## src/rtl/ram_param_clr.sv

```systemverilog
// Parametrised single-port synchronous RAM with a hardware zero-fill
// sequencer. The sweep runs after reset and whenever clear is seen while
// idle. Out-of-range accesses are flagged for one cycle through addr_err.
//
// state    | meaning
// ---------+--------------------------------------------------------------
// ST_SWEEP | zero-filling mem[ptr] one word per edge, user accesses ignored
// ST_IDLE  | array usable; reads, writes and clear requests are honoured
module ram_param_clr #(
    parameter int DATA_W = 3,
    parameter int DEPTH  = 10,
    parameter int ADDR_W = 4
) (
    input  logic              clock,
    input  logic              reset,
    input  logic              enable,
    input  logic              we,
    input  logic [ADDR_W-1:0] addr,
    input  logic [DATA_W-1:0] data_in,
    input  logic              clear,
    output logic [DATA_W-1:0] data_out,
    output logic              busy,
    output logic              addr_err
);

    typedef enum logic {
        ST_SWEEP = 1'b0,
        ST_IDLE  = 1'b1
    } state_t;

    // DEPTH widened by one bit so the range compare never overflows.
    localparam logic [ADDR_W:0]   DEPTH_C = (ADDR_W + 1)'(DEPTH);
    localparam logic [ADDR_W-1:0] LAST_C  = ADDR_W'(DEPTH - 1);

    state_t              state_q, state_d;
    logic [ADDR_W-1:0]   ptr_q, ptr_d;
    logic [DATA_W-1:0]   data_out_q, data_out_d;
    logic                addr_err_q, addr_err_d;

    logic [DATA_W-1:0]   mem_q [DEPTH];
    logic                mem_we;
    logic [ADDR_W-1:0]   mem_waddr;
    logic [DATA_W-1:0]   mem_wdata;

    logic                addr_ok;
    logic                is_access;
    logic [DATA_W-1:0]   rd_word;

    // Address qualification; a gated write (we=1, enable=0) is not an access.
    always_comb begin
        addr_ok   = ({1'b0, addr} < DEPTH_C);
        is_access = !we || enable;
        rd_word   = '0;
        if (addr_ok) begin
            rd_word = mem_q[addr];
        end
    end

    // Next-state, sweep pointer, array write port and registered outputs.
    always_comb begin
        state_d    = state_q;
        ptr_d      = ptr_q;
        data_out_d = data_out_q;
        addr_err_d = 1'b0;
        mem_we     = 1'b0;
        mem_waddr  = ptr_q;
        mem_wdata  = '0;
        unique case (state_q)
            ST_SWEEP: begin
                mem_we = 1'b1;
                if (ptr_q == LAST_C) begin
                    ptr_d   = '0;
                    state_d = ST_IDLE;
                end else begin
                    ptr_d = ptr_q + 1'b1;
                end
            end
            ST_IDLE: begin
                if (clear) begin
                    // Clear wins over any access presented in the same cycle.
                    ptr_d   = '0;
                    state_d = ST_SWEEP;
                end else if (is_access) begin
                    addr_err_d = !addr_ok;
                    if (we && addr_ok) begin
                        mem_we    = 1'b1;
                        mem_waddr = addr;
                        mem_wdata = data_in;
                    end
                    if (!we) begin
                        data_out_d = addr_ok ? rd_word : '0;
                    end
                end
            end
            default: begin
                state_d = ST_SWEEP;
                ptr_d   = '0;
            end
        endcase
    end

    // Control and output registers; reset restarts the sweep from word 0.
    always_ff @(posedge clock or posedge reset) begin
        if (reset) begin
            state_q    <= ST_SWEEP;
            ptr_q      <= '0;
            data_out_q <= '0;
            addr_err_q <= 1'b0;
        end else begin
            state_q    <= state_d;
            ptr_q      <= ptr_d;
            data_out_q <= data_out_d;
            addr_err_q <= addr_err_d;
        end
    end

    // Storage array; deliberately not reset, the sweep zeroes it instead.
    always_ff @(posedge clock) begin
        if (mem_we) begin
            mem_q[mem_waddr] <= mem_wdata;
        end
    end

    assign data_out = data_out_q;
    assign addr_err = addr_err_q;
    assign busy     = (state_q == ST_SWEEP);

endmodule

```

## config.mk

```make
export PLATFORM = asap7
export DESIGN_NAME = ram_param_clr
export DESIGN_NICKNAME = d
export VERILOG_FILES = /design/src/rtl/ram_param_clr.sv
export SDC_FILE = /design/constraint.sdc
export NUM_CORES = 1
export LEC_CHECK = 0
export BUFFER_PORTS_ARGS = -buffer_cell BUFx4_ASAP7_75t_R
export CAP_MARGIN = 20
export CORE_ASPECT_RATIO = 1.4
export CORE_MARGIN = 1.2
export CORE_UTILIZATION = 45
export CORNER = BC
export DETAILED_ROUTE_END_ITERATION = 10
export GPL_TIMING_DRIVEN = 1
export PLACE_DENSITY = 0.67
export REMOVE_ABC_BUFFERS = 1
export SYNTH_ARGS = -nofsm -noshare
export SYNTH_HDL_FRONTEND = slang
export SYNTH_SLANG_ARGS = --single-unit
```

## constraint.sdc

```tcl
# times in ps, capacitances in fF
create_clock -name clock -period 170 [get_ports clock]
set_input_delay 34 -clock clock [delete_from_list [all_inputs] [get_ports clock]]
set_output_delay 34 -clock clock [all_outputs]
set_load 3 [all_outputs]
```

# Word level (Yosys, flattened, before mapping)
# Memories as Yosys holds them, arrays and structs flattened.
# Index checks and enable logic that the tools add are counted.
op_classes:
  addsub: 1
  order_cmp: 1
  eq_ne: 2
  n_mux: 24
  n_bitwise: 3
  reduce_logical: 5
ops:
  columns: ["operator", "n"]
  rows:
  - ["2-to-1 mux 4 bit", 6]
  - ["2-to-1 mux 3 bit", 5]
  - ["2-to-1 mux 1 bit", 10]
  - ["case mux 4 bit (2 select lines)", 1]
  - ["adder 4 x 1 -> 4 bit (second input constant)", 1]
  - ["equality test 4 bit (second input constant)", 1]
  - ["less-than comparator 4 bit (second input constant)", 1]
  - ["case mux 1 bit (2 select lines)", 2]
  - ["AND reduction 4 bit", 1]
  - ["inverter 1 bit", 3]
  - ["zero test 1 bit", 2]
  - ["inequality test 2 bit (second input constant)", 1]
  - ["logical AND 1 bit", 1]
  - ["logical OR 1 bit", 1]
totals:
  ff_bits: 9
  ram_bits: 30
  inputBits: 12
  word_cells: 41
  mem_count: 1
memory_table:
  columns: ["memory", "words", "word_bits", "rd", "rd_clocked_by_memory_dff", "write_ports", "line", "source"]
  rows:
  - ["mem_q", 10, 3, 1, 0, 1, "40", "logic [DATA_W-1:0] mem_q [DEPTH];"]

# Logic depth before layout (Yosys ltp)
# Gate-level depths: netlist of run 1.
logic_depth:
  ltp_word: 8
  depth_mapped: 8

# Worst setup path before layout of run 1
# Ideal clock, no wire load.
synth_path:
  path_type: "reg-to-reg"
  from: "register state_q"
  to: "memory mem_q[0][2]"
  setup_ps: 7.7
  t_arrival_ps: 191.1
  required_ps: 162.3
  slack_ps: -28.8
  stages_incl_launch_ff: 9
  path_buffers: 3
  synth_period_minus_slack_ps: 198.8
  cell_sequence: "DFFASRHQNx1 BUFx6f NOR2x2 AND4x1 BUFx6f AO32x1 BUFx6f NOR2x1 AO21x2"
synth_between:
  elab_chain_len: 4
synth_rtl:
  columns: ["item", "line", "source"]
  rows:
  - ["start, declared", "35", "state_t state_q, state_d;"]
  - ["start signal, assigned", "110", "state_q <= state_d;"]
  - ["inverter 1 bit", null, null]
  - ["case mux 1 bit (2 select lines)", "68", "unique case (state_q)"]
  - ["2-to-1 mux 1 bit", "119", "if (mem_we) begin"]
  - ["2-to-1 mux 1 bit (implied by the code)", "120", "mem_q[mem_waddr] <= mem_wdata;"]
  - ["end, declared", "40", null]
# Several ways; a longest one is shown, not always the timed one.

# Final worst setup path of run 1
layout_path:
  from: "register state_q"
  to: "memory mem_q[2][2]"
# Same word-level chain as after synthesis.

==> impl_results.md, run 1 <==
- CTS root buf: BUFx2
- Clk buf depth: 2
- Htree depth: 2
- Worst vdd ir: 7.85 mV
- Final setup violating endpoints: 0
- Post-DP HPWL: 435 um
- Pins Over Slew Limit: 0
- Final Critical Period: 166 ps
- WP depth: 6
- Placer congestion estimate: 0.542
- Switching Fraction: 33.7%
- Sink Count: 39
- Worst setup path category: flip-flop to flip-flop
- Clk_skew: 3.58 ps
- Cts bufs inserted: 5
- Critical Path Source Type: flip-flop
- Internal: 1.06 mW
- GR peak layer: M2
- GRT M2 Usage: 13.5%
- Crit-path max FO: 12
- Port Buffers: 16
- Via count: 2,084
- Drt initial violations: 38
- Place WS: -15.5 ps
- Endpoint class of the critical path: flip-flop
- Slack of the critical path: 3.78 ps
- All-Layer GR Usage: 6.19%
- R2R depth: 6
- Critical-path cell list: NOR2x2, AND4x1, BUFx6f, AO32x2, NOR2x1, AO21x2
- WP buf/inv: 1
- Seq. cell area: 12.2 um^2
- # rows: 35
- Slowest CP cell: DFFASRHQNx1
- RSZ-0062 raised after global routing: true
- Reg power frac: 43.6%
- Gate power share: 45.3%
- Post-synthesis register bit count: 39
- Number of diodes: 0
- Final net count: 278
- Hold Slack: 8.35 ps
- GRT M3 Usage: 13.2%
- Headroom to the max-slew limit: 82.1%
- Tcrit/Tclk final: 97.8%
- Largest net degree at the start of global routing: 16
- Req. time, crit path: 209 ps
- Syn-to-layout area delta: 16.9%
- Fin Setup TNS: 0 ps
- Delay-heaviest family, CP: flip-flops
- Register area share after synthesis: 40.1%
- Mean post-synth cell area: 0.131 um^2
- TritonCTS clock tree: done
- LEAKAGE: 21.2 nW
- Initial Utilization: 46.8%
- Die span in x: 9.34 um
- Worst-margin pin slew: 57.3 ps
- Arrival time worst endpoint: 206 ps
- # IOs: 17
- Final hold violations: 0
- Syn Inst Count: 231
- Core box area: 64.8 um^2
- Drt total wl: 561 um
- Cell Pwr Density: 44,900 nW/um^2
- Async S/R FF share, synth: 23.1%
- Post-Syn Area: 30.3 um^2
- Layout cell share with drive strength beyond 1: 43.8%
- Antenna Nets Post-Route: 0
- First-pass GRT wire length: 901 um
- Die H: 12.1 um
- Main synth FF type: DFFHQNx1
- Fmax: 6020 MHz
- Vias/cell: 6.18
- Drt wl/cell: 1.66 um
- Worst-path clk slew: 26 ps
- Remaining Overflow, GRT: 0
- M4 Usage GRT: 1.37%
- Drt pass-1 iters: 4
- DRC viols: 0
- Die Area: 113 um^2
- # Max-Cap Violations: 0
- Number of global-route vias before repair: 1,872
- Run status: finished, final reports clean
- Hold Path Class: input pin to asynchronous set/reset pin
- Clock Latency Late Sink: 39 ps
- Number of library cell types mapped by synthesis: 27
- Area of the multi-input gates: 15.9 um^2
- Synth warn: 1
- Sw Pwr: 0.537 mW
- Fill cells: 354
- Clock power frac: 11.1%
- Peak per-stage delay on the critical path: 52 ps
- Final Core Density: 54.7%
[final cells by class]
class / count / share of cell area [%]
Clock buffer: 7 / 1.52
Clock inverter: 1 / 0.206
Inverter: 16 / 1.97
Multi-Input combinational cell: 159 / 44.9
Sequential cell: 39 / 34.3
Tap cell: 70 / 5.76
Tie cell: 9 / 1.11
Timing Repair Buffer: 36 / 10.2
[power groups by stage]
stage	combinational [mW]	sequential (mW)	clock, mW
floorplan	0.551	0.713	0
global placement	0.700	0.711	0
detailed placement	0.705	0.709	0
CTS	0.718	0.695	0.179
global route	0.751	0.704	0.191
finish	0.722	0.694	0.176
[routing by layer]
layer / routed length (um) / up-vias
M7: 0 / -
M6: 0 / 0
M5: 12 / 0
M4: 25 / 11
M3: 291 / 67
M2: 231 / 1150
M1: - / 856
[cells in the mapped netlist (3+ instances only)]
library cell,count,area share [%]
NOR2x1,21,6.1
OAI22x1,3,1.4
AO32x1,7,2.7
AO21x1,25,7.2
BUFx6f,6,2.9
DFFHQNx1,30,29
AOI22x1,4,1.9
BUFx2,9,2.2
AO21x2,12,4.0
AO211x2,3,2.3
DFFASRHQNx1,9,11
OA33x2,3,1.4
AND2x2,29,8.4
OA21x2,13,4.4
OA211x2,4,1.5
AND3x1,10,2.9
NAND2x1,14,4.0
INVx1,16,2.3
AND4x1,4,1.3
[through the flow]
stage	instance area, um^2	total power [mW]	instances
after floorplan	29.1	1.26	223
after global placement	34.6	1.41	328
after detailed placement	34.6	1.41	328
after CTS	35.4	1.59	337
after global routing	35.5	1.65	337
final	35.5	1.59	337
[cell families after synthesis]
family                 synth area share, %
AOI/OAI and AO/OA                     27.7
buffers and inverters                 7.64
DFF                                   40.1
other                                0.144
and+or+nand+nor                       24.4
[what timing repair did]
action	4_1_cts	5_1_grt
setup endpoints to repair	17	18
pin swaps	0	6
gates resized for setup	5	3
hold buffers	0	0
setup buffers	1	0
[path summary, 6_finish.rpt]
kind	start	end	slack, ps
max in group asynchronous	reset	data_out[2]	149
min in group clock	enable	addr_err	19
max reg2reg	state_q	mem_q[2][2]	4
min reg2reg	data_out[1]	data_out[1]	39
min	reset	ptr_q[3]	8
max	state_q	mem_q[2][2]	4
[state kept, by name, summed over array words and instances (netlist names)]
register and count:
addr_err 1, data_out 3, mem_q 30, ptr_q 4
state_q 1
[cells in the final DEF, fill, tap and decap left out, types with 2 or more instances in the layout]
cell type	synthesis	final
AND2x2	29	29
AND3x1	10	9
AND4x1	4	4
AO211x2	3	3
AO21x1	25	25
AO21x2	12	12
AO32x2	0	6
AOI22x1	4	4
BUFx2	9	6
BUFx3	1	16
BUFx4	0	16
BUFx6f	6	4
DFFASRHQNx1	9	9
DFFHQNx1	30	30
INVx1	16	16
NAND2x1	14	14
NOR2x1	21	21
OA211x2	4	4
OA21x2	13	13
OA33x2	3	3
OAI22x1	3	3
OR3x1	2	2
TIEHIx1	1	9
No activity file was read; power rests on OpenSTA's default activity.
==> run 2: changes to the inputs <==
--- a/config.mk
+++ b/config.mk
@@ -7,13 +7,15 @@
 export LEC_CHECK = 0
 export BUFFER_PORTS_ARGS = -buffer_cell BUFx4_ASAP7_75t_R
 export CAP_MARGIN = 20
+export CELL_PAD_IN_SITES_DETAIL_PLACEMENT = 0
+export CELL_PAD_IN_SITES_GLOBAL_PLACEMENT = 1
 export CORE_ASPECT_RATIO = 1.4
 export CORE_MARGIN = 1.2
-export CORE_UTILIZATION = 45
+export CORE_UTILIZATION = 43
 export CORNER = BC
 export DETAILED_ROUTE_END_ITERATION = 10
 export GPL_TIMING_DRIVEN = 1
-export PLACE_DENSITY = 0.67
+export PLACE_DENSITY_LB_ADDON = 0.1
 export REMOVE_ABC_BUFFERS = 1
 export SYNTH_ARGS = -nofsm -noshare
 export SYNTH_HDL_FRONTEND = slang
==> run 2 against run 1 <==
Final cell count grew 3.3%. Clock skew shrank 0.33 ps. Clock power grew 51%. Critical endpoint is now mem_q[0][0].
==> impl_results.md, run 2 (same netlist as run 1, synthesis figures left out) <==
- Slowest CP cell: DFFASRHQNx1
- Hold Path Class: input pin to asynchronous set/reset pin
- Req. time, crit path: 210 ps
- Gate power share: 43.8%
- Clock Latency Late Sink: 39 ps
- Crit-path max FO: 12
- CTS Hold Bufs: 0
- Peak per-stage delay on the critical path: 53 ps
- Remaining Overflow, GRT: 0
- # rows: 36
- Hold Slack: 7.35 ps
- Number of global-route vias before repair: 1,996
- GR peak layer: M3
- TritonCTS clock tree: done
- Initial Utilization: 44.5%
- Vias/cell: 6.11
- Placer congestion estimate: 0.544
- All-Layer GR Usage: 6.47%
- Run status: finished, final reports clean
- Cell Pwr Density: 46,300 nW/um^2
- Clock power frac: 15.6%
- Final hold violations: 0
- GRT M3 Usage: 14.3%
- Placed cell areas: 35.4 um^2
- Final Total Pwr: 1.71 mW
- Via count: 2,127
- Fin Setup TNS: 0 ps
- Sw Pwr: 0.550 mW
- DRC viols: 0
- Port Buffers: 16
- Clk buf depth: 2
- Arrival time worst endpoint: 209 ps
- # IOs: 17
- Endpoint class of the critical path: flip-flop
- Syn-to-layout area delta: 21.5%
- LEAKAGE: 22.7 nW
- Pins Over Slew Limit: 0
- # Max-Cap Violations: 0
- Design area: 36.9 um^2
- Worst vdd ir: 7.76 mV
- Commonest non-fill, non-tap cell in the layout: DFFHQNx1
- Final Critical Period: 168 ps
- Fill cells: 377
- Fmax: 5940 MHz
- Antenna Nets Post-Route: 0
- Drt total wl: 599 um
- Largest net degree at the start of global routing: 16
- Clk_skew: 3.25 ps
- Die Area: 117 um^2
- Max FFs per register: 30
- Tcrit/Tclk final: 99.0%
- RSZ-0062 raised after global routing: true
- Internal: 1.16 mW
- Seq. cell area: 12.2 um^2
- Worst-margin pin slew: 55.9 ps
- Most flops, register: mem_q
- Drt initial violations: 23
- Post-DP HPWL: 464 um
- Final setup violating endpoints: 0
- Critical Path Source Type: flip-flop
- Area of the multi-input gates: 16.0 um^2
- Die span in x: 9.50 um
- Die H: 12.3 um
- Number of diodes: 0
- Core box area: 68.2 um^2
- Switching Fraction: 32.2%
- Drt pass-1 iters: 3
- Critical-path cell list: NOR2x2, AND4x1, BUFx6f, AO32x2, NOR2x1, AO21x2
- Worst setup path category: flip-flop to flip-flop
- Final net count: 287
- Drt wl/cell: 1.72 um
- Reg power frac: 40.6%
- First-pass GRT wire length: 952 um
- Final Core Density: 54.0%
- Cts bufs inserted: 5
- Htree depth: 2
- CTS root buf: BUFx2
- Layout cell share with drive strength beyond 1: 46.0%
- Commonest cells after routing, fill and taps aside: DFFHQNx1 (30), AND2x2 (28), AO21x1 (25)
- M4 Usage GRT: 1.59%
- Worst-path clk slew: 28 ps
- Headroom to the max-slew limit: 82.5%
- GRT M2 Usage: 13.6%
- Sink Count: 39
run 2: per-layer routing:
layer	routed length [um]	part of all wire, %
M7	0	0
M6	0	0
M2	236	39
M5	11	1.8
M4	28	4.7
M3	322	54
run 2: cell type report:
| type | count | share of cell area [%] |
|---|---|---|
| tie | 9 | 1.07 |
| tap | 72 | 5.70 |
| timing repair buffer | 45 | 12.1 |
| clock buffer | 8 | 2.81 |
| inverter | 16 | 1.90 |
| sequential | 39 | 33.0 |
| multi-input combinational | 159 | 43.4 |
run 2: what timing repair did:
action,in CTS,in global routing
resized for setup,7,3
endpoints found under the hold margin,0,0
endpoints found under the setup margin,19,24
pin swaps,1,6
setup buffers,2,1
run 2: path summary, 6_finish.rpt:
path,endpoint,slack [ps],startpoint,depth (start not counted)
max,mem_q[0][0],2,state_q,6
min,addr_err,7,reset,2
max reg2reg,mem_q[0][0],2,state_q,6
min reg2reg,data_out[1],39,data_out[1],1
max in group asynchronous,ptr_q[3],150,reset,2
min in group clock,addr_err,18,enable,2
run 2: per-stage QoR:
step / worst slack (ps) / instances
after detailed placement: -15.2 / 337
after CTS: 2.46 / 347
final: 1.75 / 348
after global routing: -1.81 / 348
after floorplan: -43.0 / 223
after global placement: -14.3 / 337
run 2: worst max-delay path: cells and delay by family, from the launching register on:
family / cells / cell delay [ps]
and+or+nand+nor: 3 / 46
buffers and inverters: 1 / 18
AOI/OAI and AO/OA: 2 / 49
DFF: 1 / 53
run 2: power by group through the flow:
| stage | registers [mW] | clock network (mW) | logic, mW |
|---|---|---|---|
| floorplan | 0.713 | 0 | 0.551 |
| global placement | 0.710 | 0 | 0.722 |
| detailed placement | 0.709 | 0 | 0.725 |
| CTS | 0.694 | 0.269 | 0.743 |
| global route | 0.703 | 0.278 | 0.779 |
| finish | 0.693 | 0.265 | 0.748 |
==> run 3: changes to the inputs <==
--- a/config.mk
+++ b/config.mk
@@ -5,13 +5,14 @@
 export SDC_FILE = /design/constraint.sdc
 export NUM_CORES = 1
 export LEC_CHECK = 0
+export ABC_AREA = 1
 export BUFFER_PORTS_ARGS = -buffer_cell BUFx4_ASAP7_75t_R
 export CAP_MARGIN = 20
 export CELL_PAD_IN_SITES_DETAIL_PLACEMENT = 0
 export CELL_PAD_IN_SITES_GLOBAL_PLACEMENT = 1
 export CORE_ASPECT_RATIO = 1.4
 export CORE_MARGIN = 1.2
-export CORE_UTILIZATION = 43
+export CORE_UTILIZATION = 45
 export CORNER = BC
 export DETAILED_ROUTE_END_ITERATION = 10
 export GPL_TIMING_DRIVEN = 1
==> run 3 against run 2 <==
Combinational power grew 87%. Global-route usage up 0.88 points. Clock-buffer cell count stayed put. Sequential cell count unchanged. Synthesized cell count increased by 32%. Worst hold slack worse by 0.39 ps. Register-to-register slack got worse by 34 ps. Final area increased by 46%. Highest routed layer unchanged. Area after synthesis grew 33%. The run now ends with setup timing unresolved.
==> impl_results.md, run 3 <==
- Post-DP HPWL: 643 um
- Slack of the critical path: -31.8 ps
- Largest cells by area after synthesis: DFFHQNx1 (22%), OAI21x1 (16%), NAND3x1 (14%), DFFASRHQNx1 (8.5%), NAND2x2 (7.2%)
- Async S/R FF share, synth: 23.1%
- Most frequent cells after synthesis: OAI21x1 (54), INVx1 (48), NAND3x1 (34)
- Crit-path max FO: 6
- Final Core Density: 62.7%
- Hold Path Class: input pin to asynchronous set/reset pin
- Layout cell share with drive strength beyond 1: 39.5%
- M4 Usage GRT: 1.44%
- Register area share after synthesis: 30.1%
- Synth warn: 1
- Pins Over Slew Limit: 0
- GR peak layer: M3
- Die span in x: 10.4 um
- Port Buffers: 16
- Drt initial violations: 35
- Initial Utilization: 47.1%
- Core box area: 85.7 um^2
- Tcrit/Tclk final: 119%
- Worst vdd ir: 9.84 mV
- Commonest cells after routing, fill and taps aside: OAI21x1 (54), INVx1 (47), BUFx3 (32)
- Crit Reg-Reg Startpoint: state_q
- Place WS: -38.7 ps
- Remaining Overflow, GRT: 0
- CTS root buf: BUFx4
- Final net count: 398
- Htree depth: 2
- Worst-path clk slew: 18 ps
- LEAKAGE: 34.2 nW
- # rows: 40
- Fin Setup TNS: -860 ps
- Worst setup path category: flip-flop to flip-flop
- Max FFs per register: 30
- Run status: finished with violations
- Drt total wl: 803 um
- Clk_skew: 2.42 ps
- Simple-gate share of the synthesized area: 32.0%
- Seq. cell area: 12.2 um^2
- Die H: 13.6 um
- All-Layer GR Usage: 7.35%
- Cell Pwr Density: 40,100 nW/um^2
- DRC viols: 0
- Clock Latency Late Sink: 43 ps
- Drt wl/cell: 1.72 um
- Critical Path Source Type: flip-flop
- Req. time, crit path: 205 ps
- GRT M3 Usage: 17.1%
- Syn-to-layout area delta: 33.2%
- # Max-Cap Violations: 0
- GRT M2 Usage: 14.9%
- Failing checks: setup timing
- Number of diodes: 0
- Vias/cell: 5.93
- Final setup violating endpoints: 30
- Main synth FF type: DFFHQNx1
- CTS Hold Bufs: 0
- Via count: 2,770
- Antenna Nets Post-Route: 0
- Post-synthesis register bit count: 39
- Largest net degree at the start of global routing: 18
- Adder-Cell Fraction of Synth Area: 0%
- Arrival time worst endpoint: 237 ps
- Final Critical Period: 202 ps
- RSZ-0062 raised after global routing: true
- # IOs: 17
- Clk buf depth: 2
- Number of library cell types mapped by synthesis: 31
- Most common cell in the netlist: OAI21x1
- Commonest non-fill, non-tap cell in the layout: OAI21x1
- Leading area contributor after synthesis: DFFHQNx1
- Drt pass-1 iters: 2
- Placer congestion estimate: 0.570
- Final hold violations: 0
- Hold Slack: 6.96 ps
- Fmax: 4950 MHz
- Mean post-synth cell area: 0.132 um^2
- Number of global-route vias before repair: 2,671
- Headroom to the max-slew limit: 80.3%
- Worst-margin pin slew: 63.0 ps
- Compound-cell area share of the yosys netlist: 26.3%
- Cts bufs inserted: 5
- TritonCTS clock tree: done
- Most flops, register: mem_q
- Area of the multi-input gates: 25.9 um^2
- Syn Inst Count: 306
- First-pass GRT wire length: 1300 um
- Die Area: 142 um^2
- Fill cells: 455
- Sink Count: 39
- Endpoint class of the critical path: flip-flop
- XOR/XNOR share of the synthesized area: 0.795%
- Post-synth top area share: 21.7%
- Largest family of logic cells by synthesized area: simple AND/OR/NAND/NOR gates
- CP Launch Point: state_q
- Post-Syn Area: 40.4 um^2
-- run 3: area by class of cell --
| class | instances | area share [%] |
|---|---|---|
| Clock buffer | 8 | 2.20 |
| Inverter | 54 | 5.04 |
| Multi-Input combinational cell | 197 | 48.3 |
| Sequential cell | 39 | 22.6 |
| Tap cell | 80 | 4.34 |
| Tie cell | 9 | 0.732 |
| Timing Repair Buffer | 78 | 16.4 |
| Timing Repair inverter | 2 | 0.434 |
-- run 3: worst paths after layout --
check	slack (ps)	endpoint	cells past startpoint
setup / recovery	-32	mem_q[8][0]	10
hold / removal	7	data_out[0]	2
setup reg to reg	-32	mem_q[8][0]	10
hold reg to reg	43	mem_q[4][1]	3
max in group asynchronous	150	ptr_q[3]	2
min in group clock	24	addr_err	4
-- run 3: report_power, final --
group          leakage, nW  internal, mW  total (mW)  switching (mW)
registers             5.97         0.429       0.457          0.0287
clock network         1.01         0.177       0.300           0.123
logic                 27.2         0.547        1.40           0.851
total                 34.2          1.15        2.16            1.00
-- run 3: logic make-up after synthesis --
logic type / count (synthesis)
AO/OA/AOI/OAI: 96
XOR/XNOR: 2
buffers and inverters: 69
flip-flops: 39
other: 1
AND/OR/NAND/NOR: 99
-- run 3: per-stage QoR --
| step | total power, mW | instances | instance area, um^2 |
|---|---|---|---|
| after floorplan | 1.25 | 299 | 39.1 |
| after global placement | 1.69 | 451 | 49.4 |
| after detailed placement | 1.69 | 451 | 49.4 |
| after CTS | 2.10 | 465 | 52.3 |
| after global routing | 2.22 | 467 | 53.8 |
| final | 2.16 | 467 | 53.8 |
-- run 3: per-layer routing --
layer | share of wire [%] | wire, um
M3 | 57 | 456
M5 | 1.4 | 11
M4 | 3.2 | 26
M6 | 0 | 0
M7 | 0 | 0
M2 | 38 | 308
-- run 3: critical path, stage by stage (launching register included) --
cell and delay [ps]:
DFFASRHQNx1 46, NOR2x1 17, NAND2x2 14, BUFx6f 18
OAI21x1 13, BUFx3 17, OAI21x1 13, NOR2x1 12
BUFx6f 18, NAND3x1 11, NAND2x2 10
-- run 3: what timing repair did --
item | in CTS | in global routing
gates cloned | 3 | 0
endpoints found under the setup margin | 30 | 30
resized for setup | 16 | 10
pin swaps | 23 | 18
setup buffers | 3 | 2
